### config.mk
export PLATFORM = ihp-sg13g2
export DESIGN_NAME = branch_resolve_ctrl
export DESIGN_NICKNAME = d
export VERILOG_FILES = /design/src/rtl/brc_pkg.sv /design/src/rtl/brc_fifo.sv /design/src/rtl/branch_resolve_ctrl.sv
export SDC_FILE = /design/constraint.sdc
export NUM_CORES = 1
export LEC_CHECK = 0
export ABC_CLOCK_PERIOD_IN_PS = 2300
export BUFFER_PORTS_ARGS = -buffer_cell sg13g2_buf_4
export CORE_ASPECT_RATIO = 1.25
export CORE_MARGIN = 20
export CORE_UTILIZATION = 52
export CTS_CLUSTER_SIZE = 5
export DETAILED_ROUTE_END_ITERATION = 10
export GPL_ROUTABILITY_DRIVEN = 1
export PLACE_DENSITY_LB_ADDON = 0.05
export SYNTH_ARGS = -nofsm -noshare
export SYNTH_HDL_FRONTEND = slang
export SYNTH_HIERARCHICAL = 1
export SYNTH_SLANG_ARGS = --single-unit
### constraint.sdc
create_clock -name clk -period 2.3 [get_ports clk]
set_input_delay 0.345 -clock clk [delete_from_list [all_inputs] [get_ports clk]]
set_output_delay 0.345 -clock clk [all_outputs]
set_load 0.02 [all_outputs]
### src/rtl/brc_pkg.sv
// Purpose: shared types for the branch resolve controller (state enum, queue entry, branch opcode).
// Latency: n/a (types and constants only).
// Backpressure: n/a.
package brc_pkg;

   // RV32 conditional-branch major opcode, opcode[6:2]
   localparam logic [4:0] BRANCH_OPCODE = 5'b11000;

   typedef enum logic {
      RUN  = 1'b0,
      HOLD = 1'b1
   } brc_state_t;

   // One in-flight predicted branch, captured at IF
   typedef struct packed {
      logic [31:0] pc;
      logic        pred_jump;
      logic [31:0] pred_target;
   } brc_entry_t;

   localparam int ENTRY_W = $bits(brc_entry_t);

endpackage

### src/rtl/brc_fifo.sv
// Purpose: DEPTH-entry circular queue with synchronous clear; head is read combinationally.
// Latency: a push is visible at the head the cycle after it is written.
// Backpressure: a push into a full queue is only taken when a pop happens in the same cycle; pops on empty are ignored.
//
// Ports: clk, rst (sync, active-high), push/pop/clear strobes, wdata in, rdata (head) out,
//        count (post-edge occupancy), full, empty.
module brc_fifo #(
   parameter int W     = 8,
   parameter int DEPTH = 4
) (
   input  logic                     clk,
   input  logic                     rst,
   input  logic                     push,
   input  logic                     pop,
   input  logic                     clear,
   input  logic [W-1:0]             wdata,
   output logic [W-1:0]             rdata,
   output logic [$clog2(DEPTH):0]   count,
   output logic                     full,
   output logic                     empty
);

   localparam int AW = $clog2(DEPTH);

   logic [W-1:0]  mem [DEPTH];
   logic [AW-1:0] wr_ptr;
   logic [AW-1:0] rd_ptr;
   logic          do_push;
   logic          do_pop;

   assign empty   = (count == '0);
   assign full    = (count == (AW+1)'(DEPTH));
   assign do_pop  = pop & ~empty;
   // A full queue still accepts a push when the head leaves in the same cycle
   assign do_push = push & (~full | do_pop);
   assign rdata   = mem[rd_ptr];

   always_ff @(posedge clk) begin
      if (do_push) begin
         mem[wr_ptr] <= wdata;
      end
   end

   always_ff @(posedge clk) begin
      if (rst || clear) begin
         wr_ptr <= '0;
         rd_ptr <= '0;
         count  <= '0;
      end else begin
         if (do_push) wr_ptr <= wr_ptr + 1'b1;
         if (do_pop)  rd_ptr <= rd_ptr + 1'b1;
         case ({do_push, do_pop})
            2'b10:   count <= count + 1'b1;
            2'b01:   count <= count - 1'b1;
            default: count <= count;
         endcase
      end
   end

endmodule

### src/rtl/branch_resolve_ctrl.sv
// Purpose: queues IF branch predictions in order and checks the oldest against the EX resolution,
//          producing flush/redirect, predictor update, mispredict class and accuracy counters.
// Latency: all result outputs are registered, one cycle after the resolving pop, one-cycle pulses.
// Backpressure: full tells IF to stall; pushes are blocked for HOLD_CYC non-stalled cycles after a flush.
//
// Ports: clk, rst (sync, active-high), stall; IF side if_valid/if_is_branch/if_pc/if_pred_jump/
//        if_pred_target; EX side e_valid/e_is_branch/e_real_jump/e_target; outputs flush, redirect_pc,
//        upd_valid, upd_taken, t_pnt, nt_pt, tgt_miss, full, err (sticky), right_cnt, wrong_cnt.
// Build option: define BRC_STATS_EN to implement right_cnt/wrong_cnt; otherwise both read 0.
module branch_resolve_ctrl
   import brc_pkg::*;
#(
   parameter int DEPTH    = 4,
   parameter int HOLD_CYC = 2
) (
   input  logic        clk,
   input  logic        rst,
   input  logic        stall,
   input  logic        if_valid,
   input  logic        if_is_branch,
   input  logic [31:0] if_pc,
   input  logic        if_pred_jump,
   input  logic [31:0] if_pred_target,
   input  logic        e_valid,
   input  logic        e_is_branch,
   input  logic        e_real_jump,
   input  logic [31:0] e_target,
   output logic        flush,
   output logic [31:0] redirect_pc,
   output logic        upd_valid,
   output logic        upd_taken,
   output logic        t_pnt,
   output logic        nt_pt,
   output logic        tgt_miss,
   output logic        full,
   output logic        err,
   output logic [31:0] right_cnt,
   output logic [31:0] wrong_cnt
);

   localparam int HW = (HOLD_CYC > 1) ? $clog2(HOLD_CYC) : 1;
   localparam logic [HW-1:0] HOLD_LOAD = HW'(HOLD_CYC - 1);

   brc_state_t          state, state_nxt;
   logic [HW-1:0]       hold_cnt, hold_nxt;
   brc_entry_t          wr_entry, head;
   logic [ENTRY_W-1:0]  head_raw;
   logic [$clog2(DEPTH):0] count;
   logic                empty;
   logic                push, pop, vpop;
   logic                c_tpnt, c_ntpt, c_tgt, mispredict;
   logic [31:0]         redir;

   assign push = if_valid & if_is_branch & ~stall & (state == RUN);
   assign pop  = e_valid & e_is_branch & ~stall;
   assign vpop = pop & ~empty;

   assign wr_entry = '{pc: if_pc, pred_jump: if_pred_jump, pred_target: if_pred_target};
   assign head     = brc_entry_t'(head_raw);

   assign c_tpnt     = vpop &  e_real_jump & ~head.pred_jump;
   assign c_ntpt     = vpop & ~e_real_jump &  head.pred_jump;
   assign c_tgt      = vpop &  e_real_jump &  head.pred_jump & (e_target != head.pred_target);
   assign mispredict = c_tpnt | c_ntpt | c_tgt;
   // Only the not-taken case falls through; every other mispredict goes to the resolved target
   assign redir      = c_ntpt ? (head.pc + 32'd4) : e_target;

   // A mispredict clears the queue: everything younger than the head is wrong-path
   brc_fifo #(.W(ENTRY_W), .DEPTH(DEPTH)) u_fifo (
      .clk   (clk),
      .rst   (rst),
      .push  (push),
      .pop   (pop),
      .clear (mispredict),
      .wdata (wr_entry),
      .rdata (head_raw),
      .count (count),
      .full  (full),
      .empty (empty)
   );

   always_ff @(posedge clk) begin
      if (rst) begin
         state    <= RUN;
         hold_cnt <= '0;
      end else begin
         state    <= state_nxt;
         hold_cnt <= hold_nxt;
      end
   end

   // The refill window only advances on non-stalled cycles, so stalls stretch it
   always_comb begin
      state_nxt = state;
      hold_nxt  = hold_cnt;
      if (mispredict) begin
         state_nxt = HOLD;
         hold_nxt  = HOLD_LOAD;
      end else if (state == HOLD && !stall) begin
         if (hold_cnt == '0) state_nxt = RUN;
         else                hold_nxt  = hold_cnt - 1'b1;
      end
   end

   always_ff @(posedge clk) begin
      if (rst) begin
         flush       <= 1'b0;
         redirect_pc <= '0;
         upd_valid   <= 1'b0;
         upd_taken   <= 1'b0;
         t_pnt       <= 1'b0;
         nt_pt       <= 1'b0;
         tgt_miss    <= 1'b0;
         err         <= 1'b0;
      end else begin
         flush       <= mispredict;
         redirect_pc <= mispredict ? redir : 32'd0;
         upd_valid   <= vpop;
         upd_taken   <= vpop & e_real_jump;
         t_pnt       <= c_tpnt;
         nt_pt       <= c_ntpt;
         tgt_miss    <= c_tgt;
         // Overflow: push into a full queue with nothing leaving; underflow: pop on empty
         if ((push & full & ~vpop) | (pop & empty)) err <= 1'b1;
      end
   end

`ifdef BRC_STATS_EN
   always_ff @(posedge clk) begin
      if (rst) begin
         right_cnt <= '0;
         wrong_cnt <= '0;
      end else begin
         if (vpop & ~mispredict) right_cnt <= right_cnt + 32'd1;
         if (mispredict)         wrong_cnt <= wrong_cnt + 32'd1;
      end
   end
`else
   assign right_cnt = 32'd0;
   assign wrong_cnt = 32'd0;
`endif

endmodule

# After elaboration in Yosys (flattened, before gate mapping)
# Memory sizes are Yosys's and may differ from the RTL's. A register that Yosys moved wholly into a read port is not among the register bits.
# Cells that the tools add are included.
# Widths: inputs -> output; s select.
[classes]
div_mod_pow = 0
bitwise_logic = 28
shifts = 0
muxes = 12
multipliers = 0
n_addsub = 6
n_eq_ne = 5
order_cmp = 0
reduce_logical = 8
[ops]
columns = ["cell", "count"]
rows = [
  ["$add 32x3->32 const B", 1],
  ["$mux 32", 1],
  ["$ne 32x32->1", 1],
  ["$and 1x1->1", 16],
  ["$mux 1", 8],
  ["$not 1->1", 8],
  ["$pmux 3 s2", 1],
  ["$add 2x1->2 const B", 2],
  ["$mux 2", 2],
  ["$or 1x1->1", 4],
  ["$reduce_bool 2->1", 2],
  ["$add 3x1->3 const B", 1],
  ["$eq 3x3->1 const B", 1],
  ["$logic_not 3->1", 1],
  ["$sub 3x1->3 const B", 1],
  ["$eq 2x1->1 const B", 1],
  ["$eq 2x2->1 const B", 1],
  ["$ne 2x1->1 const B", 1],
  ["$reduce_and 2->1", 1],
  ["$reduce_or 2->1", 1],
  ["$logic_and 1x1->1", 1],
  ["$logic_not 1->1", 1],
  ["$logic_or 1x1->1", 1],
  ["$sub 1x1->1 const B", 1],
]
[word_totals]
ff_bits = 48
rom_bits = 0
n_memories = 1
latch_bits = 0
mem_bits_rw = 260
[memory_table]
columns = ["memory", "depth", "word_bits", "read_ports", "rd_clocked_by_memory_dff", "wr", "line_no", "rtl"]
rows = [
  ["u_fifo.mem", 4, 65, 1, 1, 1, "brc_fifo.sv:25", "logic [W-1:0] mem [DEPTH];"],
]

# Logic depth before layout (Yosys ltp)
# Gate-level depths: netlist of run 1.
[logic_depth]
word_depth = 9
depth_mapped = 14
depth_no_buf = 8

# Modules after synthesis
# The synthesis of run 1 kept the hierarchy.
[by_module_without_submodules]
columns = ["module", "area_each_um2", "cells_each", "n_inst"]
rows = [
  ["brc_fifo", 22112.1, 691, 1],
  ["branch_resolve_ctrl", 5550.2, 394, 1],
]

# Worst setup path after synthesis of run 1
# OpenSTA, ideal clock, no wires.
[synth_timing]
path_kind = "register to register"
start = "register (tool-made name)"
end = "register u_fifo.count[2]"
setup_time_ns = 0.139
stages_incl_launch_ff = 15
t_required_ns = 2.161
arrival_time_ns = 2.153
slack_ns = 0.009
n_path_buf = 6
path_cell_list = "dfrbpq_1 > buf_1 > buf_2 > buf_2 > mux4_1 > xnor2_1 > nand4_1 > nor4_1 > and4_1 > buf_4 > buf_1 > nor4_1 > or2_1 > buf_1 > nor4_1"
[synth_rtl]
columns = ["item", "line_no", "rtl"]
rows = [
  ["to (signal assigned)", "brc_fifo.sv:53", "2'b10: count <= count + 1'b1;"],
  ["to (signal assigned)", "brc_fifo.sv:54", "2'b01: count <= count - 1'b1;"],
  ["to (signal assigned)", "brc_fifo.sv:55", "default: count <= count;"],
  ["to (decl)", "brc_fifo.sv:18", "output logic [$clog2(DEPTH):0] count,"],
]

==> results.py, run 1 <==
metrics = {
    "outcome": {
        "outcome": "finished, violations left",
        "failed_checks": "max-fanout violations",
    },
    "setup_path": {
        "cp_max_fo": 8,
        "crit_type": "reg -> reg",
        "crit_chain": "buf_4 > mux4_1 > xnor2_1 > nand4_1 > nor4_2 > buf_1 > and4_1 > nor4_1 > or2_1 > nor2_1 > buf_2",
        "critPathBufInv": 3,
        "cpPeakStageDelay_ns": 0.26,
        "crit_required_ns": 2.57,
        "ff2ff_path_depth": 11,
        "slowest_stage": "mux4_1",
        "regToRegSetupSlack_ns": 0.19,
        "arrival_ns": 2.39,
        "cp_top_family": "simple AND/OR/NAND/NOR gates",
        "cp-end-kind": "flop",
        "startpoint_type": "flop",
    },
    "drt": {
        "vias": 9449,
        "finalWirelength_mm": 54.4,
        "wire_per_inst_um": 32.6,
        "drc": 0,
        "first_pass_iters": 4,
        "vias_per_cell": 5.66,
        "drtAntennaViolNets": 0,
        "drtIter0Drc": 407,
    },
    "pwr": {
        "switching_power_mw": 2.72,
        "swShare_pct": 16.4,
        "pwr-share-clk_pct": 42.2,
        "p_int_mw": 13.9,
        "p_per_area_mw_per_mm2": 471,
        "ir_drop_uv": 10500,
        "sequentialPowerShare_pct": 50.2,
        "leakage_nw": 1340,
        "comb_power_share_pct": 7.6,
    },
    "placed_design": {
        "dp_hpwl_mm": 43.0,
        "place_area_mm2": 0.0316,
        "pre_cts_ws_ns": 0.0232,
        "dp.cells": 1582,
        "port_buffers": 144,
        "gp_congestion": 0.529,
    },
    "grt": {
        "track_usage_pct": 9.75,
        "overflow": 0,
        "grt_pass1_vias": 10200,
        "grt_pass1_wl_mm": 80.0,
        "antenna_found_initial": 0,
        "grt_max_degree": 17,
    },
    "sta": {
        "rsz0062_at_grt": "false",
        "hold_viol": 0,
        "timing.final.crit_share_pct": 91.8,
        "worstMarginPinSlew_ns": 0.487,
        "fmax_mhz": 474,
        "slew_headroom_pct": 80.6,
        "min_period_ns": 2.11,
        "worst_slack_ns": 0.188,
        "finalMaxSlewViolations": 0,
        "final-setup-viol-count": 0,
        "finalSetupTns_ns": 0,
        "drv_fanout": 1,
        "fin_worst_skew_ns": 0.00547,
    },
    "cts": {
        "cts-root-buf": "buf_8",
        "clock-sinks": 310,
        "clk_latency_ns": 0.39,
        "cts_buffers": 79,
        "cts_buffer_depth": 3,
        "clk_pin_slew_ns": 0.02,
        "holdBufCountCts": 0,
        "cts_tree": "built",
        "htree_levels": 4,
    },
    "layout": {
        "diodes": 0,
        "stdcell_area_mm2": 0.0353,
        "nets": 1773,
        "layout-drive-gt1-share_pct": 16.4,
        "syn2layout_area_growth_pct": 27.5,
        "utilization_pct": 67.6,
        "fillers": 2303,
        "fin_cells": 1668,
    },
    "synthesis": {
        "yosysUniqueCellTypes": 38,
        "syn_inst": 1085,
        "synth_area_mm2": 0.0277,
        "syn_avg_cell_area_um2": 25.5,
        "ys_warn_count": 4,
        "synth_flop_cell": "dfrbpq_1",
        "ys_seq_area_share_pct": 54.9,
        "ys_ff_latch": 310,
    },
    "floorplanning": {
        "die_w_um": 246,
        "start_util_pct": 53.0,
        "die_h_um": 298,
        "core-area_mm2": 0.0522,
        "taps": 0,
        "num_io_pins": 209,
        "rows": 67,
        "dieArea_mm2": 0.0734,
    },
    "min_path": {
        "min-delay-start": "rst",
        "hp-class": "in -> reg",
        "min_path_cells": 2,
        "hold_end": "err$_SDFFE_PP0P_",
    },
    "run": {
        "drv_cap": 0,
    },
}
kinds of logic (layout without fill, tap and decap cells):
| group | count (synthesis) | in the layout | synth area share, % |
|---|---|---|---|
| AO/OA/AOI/OAI | 35 | 35 | 1.27 |
| XOR/XNOR | 48 | 48 | 2.52 |
| buffers and inverters | 144 | 356 | 7.16 |
| flip-flops | 310 | 310 | 54.9 |
| multiplexers | 329 | 329 | 26.3 |
| other | 3 | 374 | 0.0787 |
| AND/OR/NAND/NOR | 216 | 216 | 7.80 |
synthesized netlist by cell type, types with 12 or more instances:
cell | n | area, µm²
a21oi_1 | 16 | 145
and2_1 | 16 | 145
buf_1 | 88 | 639
buf_16 | 20 | 907
dfrbpq_1 | 310 | 15200
mux2_1 | 264 | 4790
mux4_1 | 65 | 2480
nand2_1 | 12 | 87.1
nand3_1 | 18 | 163
nand4_1 | 18 | 196
nor2_1 | 48 | 348
nor3_1 | 24 | 218
nor4_1 | 28 | 305
o21ai_1 | 12 | 109
xnor2_1 | 41 | 595
cell usage in the layout, fill, tap and decap left out, types with 12 or more instances in the layout:
cell type  instances
a21oi_1           16
and2_1            16
buf_1             87
buf_16            80
buf_2             22
buf_4            149
dfrbpq_1         310
mux2_1           264
mux4_1            65
nand2_1           12
nand3_1           18
nand4_1           18
nor2_1            48
nor3_1            24
nor4_1            27
o21ai_1           12
tiehi            310
tielo             64
xnor2_1           41
worst max path at each step:
stage          slack, ns  cells past startpoint  start                           end
2_1_floorplan      0.009                     14   flop  u_fifo/count[2]$_SDFFE_PP0P_
3_3_place_gp        0.04                     11   flop                          flop
3_5_place_dp        0.02                     11   flop                          flop
4_1_cts             0.01                     11   flop                          flop
5_1_grt            0.007                     11   flop    redirect_pc[27]$_SDFF_PP0_
6_report            0.19                     11   flop                          flop
power groups by stage:
stage | sequential (mW) | combinational [mW] | clock [mW]
2_1_floorplan | 8.31 | 0.934 | 0
3_3_place_gp | 8.39 | 1.21 | 0
3_5_place_dp | 8.40 | 1.23 | 0
4_1_cts | 8.35 | 1.24 | 7.08
5_1_grt | 8.40 | 1.37 | 7.29
6_report | 8.35 | 1.26 | 7.02
layout make-up:
cell class | instances | area (µm²) | share of cell area (%)
clock buffers | 81 | 3650 | 10.4
inverters | 9 | 49.0 | 0.139
tie cells | 374 | 2710 | 7.70
flip-flops and latches | 310 | 15200 | 43.1
repair buffers | 266 | 3180 | 9.02
multi-input cells | 628 | 10500 | 29.7
layer usage:
layer   vias up  wire [µm]  global-route usage [%]
Metal2     4301      29300                    24.5
Metal4        0       1060                  0.0889
Metal1     5030          -                       -
Metal3      118      24000                    15.4
Metal5        -          0                       0
state kept, by name, indices dropped and copies added, names as in the netlist, named ones only:
name           cells
u_fifo/mem       260
redirect_pc       32
u_fifo/count       3
u_fifo/rd_ptr      2
u_fifo/wr_ptr      2
err                1
flush              1
hold_cnt           1
nt_pt              1
state              1
t_pnt              1
tgt_miss           1
upd_taken          1
upd_valid          1
timing repair:
item,4_1_cts,5_1_grt
resized for setup,0,3
endpoints found under the setup margin,0,28
hold endpoints to repair,0,0
setup buffers,0,5
through the flow:
step | hold slack [ns] | total power [mW]
floorplan | 0.275 | 9.25
finish | 0.115 | 16.6
detailed placement | 0.292 | 9.63
global route | 0.0821 | 17.1
global placement | 0.289 | 9.60
CTS | 0.0815 | 16.7
Power figures use the tool's default switching activity.
==> inputs of run 2 (changes only) <==
--- a/config.mk
+++ b/config.mk
@@ -7,9 +7,11 @@
 export LEC_CHECK = 0
 export ABC_CLOCK_PERIOD_IN_PS = 2300
 export BUFFER_PORTS_ARGS = -buffer_cell sg13g2_buf_4
+export CELL_PAD_IN_SITES_DETAIL_PLACEMENT = 0
+export CELL_PAD_IN_SITES_GLOBAL_PLACEMENT = 1
 export CORE_ASPECT_RATIO = 1.25
 export CORE_MARGIN = 20
-export CORE_UTILIZATION = 52
+export CORE_UTILIZATION = 45
 export CTS_CLUSTER_SIZE = 5
 export DETAILED_ROUTE_END_ITERATION = 10
 export GPL_ROUTABILITY_DRIVEN = 1
==> run 2 against run 1 <==
  * The run still ends with max-fanout violations unresolved
  * Die area rose by 13%
  * Final cell count rose by 0.18%
  * Clock power barely moved
  * Largest cell class unchanged
==> results.py, run 2 (synthesis results as in run 1) <==
metrics = {
    "outcome": {
        "outcome": "finished, violations left",
        "failed_checks": "max-fanout violations",
    },
    "grt": {
        "grt_pass1_vias": 10400,
        "grt_max_degree": 17,
        "antenna_found_initial": 0,
        "track_usage_pct": 9.10,
        "grt_pass1_wl_mm": 84.3,
        "overflow": 0,
    },
    "sta": {
        "worstMarginPinSlew_ns": 0.376,
        "worst_slack_ns": 0.156,
        "final-setup-viol-count": 0,
        "rsz0062_at_grt": "false",
        "timing.final.crit_share_pct": 93.2,
        "hold_viol": 0,
        "fmax_mhz": 466,
        "finalSetupTns_ns": 0,
        "slew_headroom_pct": 85.0,
        "drv_fanout": 1,
        "finalMaxSlewViolations": 0,
        "fin_worst_skew_ns": 0.00749,
        "min_period_ns": 2.14,
    },
    "layout": {
        "reg_top3": "u_fifo/mem (260), redirect_pc (32), u_fifo/count (3)",
        "fillers": 2965,
        "diodes": 0,
        "layout-drive-gt1-share_pct": 16.6,
        "syn2layout_area_growth_pct": 27.5,
        "nets": 1776,
        "largest_register": "u_fifo/mem",
        "layout_common_cells": "310 x dfrbpq_1, 310 x tiehi, 264 x mux2_1",
        "largest_reg_flops": 260,
        "utilization_pct": 58.6,
    },
    "drt": {
        "finalWirelength_mm": 57.6,
        "drc": 0,
        "wl_metal2_mm": 31.8,
        "metal4WireLength_um": 979,
        "first_pass_iters": 4,
        "route.metal3.wl_mm": 24.8,
        "drtIter0Drc": 401,
        "wire_per_inst_um": 34.5,
        "vias_per_cell": 5.66,
        "vias": 9450,
        "drtAntennaViolNets": 0,
    },
    "placed_design": {
        "pre_cts_ws_ns": 0.107,
        "dp_hpwl_mm": 45.9,
        "gp_congestion": 0.527,
        "port_buffers": 144,
    },
    "floorplanning": {
        "num_io_pins": 209,
        "dieArea_mm2": 0.0830,
        "rows": 72,
        "die_h_um": 317,
        "start_util_pct": 45.9,
        "taps": 0,
        "core-area_mm2": 0.0602,
        "die_w_um": 262,
    },
    "cts": {
        "holdBufCountCts": 0,
        "cts_buffer_depth": 3,
        "clock-sinks": 310,
        "cts_tree": "built",
        "clk_latency_ns": 0.39,
        "htree_levels": 4,
        "clk_pin_slew_ns": 0.02,
        "cts_buffers": 79,
        "cts-root-buf": "buf_8",
    },
    "setup_path": {
        "cp-end-kind": "flop",
        "cp_max_fo": 8,
        "regToRegSetupSlack_ns": 0.16,
        "crit_type": "reg -> reg",
        "startpoint_type": "flop",
        "arrival_ns": 2.40,
        "crit_required_ns": 2.56,
    },
    "min_path": {
        "hp-class": "in -> reg",
    },
    "run": {
        "drv_cap": 0,
    },
    "pwr": {
        "leakage_nw": 1830,
        "p_per_area_mw_per_mm2": 472,
        "ir_drop_uv": 6910,
        "p_total_mw": 16.7,
    },
}
[run 2: final cells by class]
| cell class | count | area, µm² | area share, % |
|---|---|---|---|
| sequential | 310 | 15200 | 43.0 |
| multi-input combinational | 628 | 10500 | 29.7 |
| clock buffer | 81 | 3650 | 10.4 |
| timing repair buffer | 269 | 3190 | 9.05 |
| tie | 374 | 2710 | 7.69 |
| inverter | 9 | 49.0 | 0.139 |
[run 2: critical path: stages, from the launching register on]
cell and delay [ns]:
dfrbpq_1 0.22, buf_8 0.12, buf_1 0.15, buf_2 0.19, mux4_1 0.21, nand4_1 0.27
nor4_2 0.40, buf_1 0.16, and4_1 0.16, a221oi_1 0.04, nor3_1 0.09
[run 2: timing repair]
item / CTS / global route
resized for setup: 0 / 4
setup endpoints to repair: 0 / 5
setup buffers: 0 / 1
[run 2: worst paths after layout]
check / startpoint / endpoint / depth (start not counted)
setup / recovery: flop / redirect_pc[29]$_SDFF_PP0_ / 10
hold / removal: rst / err$_SDFFE_PP0P_ / 2
setup reg to reg: flop / redirect_pc[29]$_SDFF_PP0_ / 10
hold reg to reg: hold_cnt$_SDFFE_PP0P_ / hold_cnt$_SDFFE_PP0P_ / 2
[run 2: per-layer routing]
layer   up-vias  part of all wire, %  global-route usage [%]
Metal1     5027                    -                       -
Metal5        -                0.021                       0
Metal2     4315                   55                    23.1
Metal3      105                   43                    14.2
Metal4        3                  1.7                  0.0616
[run 2: where the power goes]
part / internal [mW] / total (mW) / switching (mW)
clock: 5.07 / 7.05 / 1.98
sequential: 8.14 / 8.36 / 0.222
combinational: 0.701 / 1.25 / 0.550
total: 13.9 / 16.7 / 2.75
[run 2: metrics by stage]
stage                     hold WS [ns]  area (µm²)  cells
after CTS                       0.0677       35200   1670
after detailed placement         0.300       31600   1589
final                            0.110       35300   1671
after global placement           0.289       31600   1589
after floorplan                  0.275       30400   1456
after global routing            0.0641       35300   1671
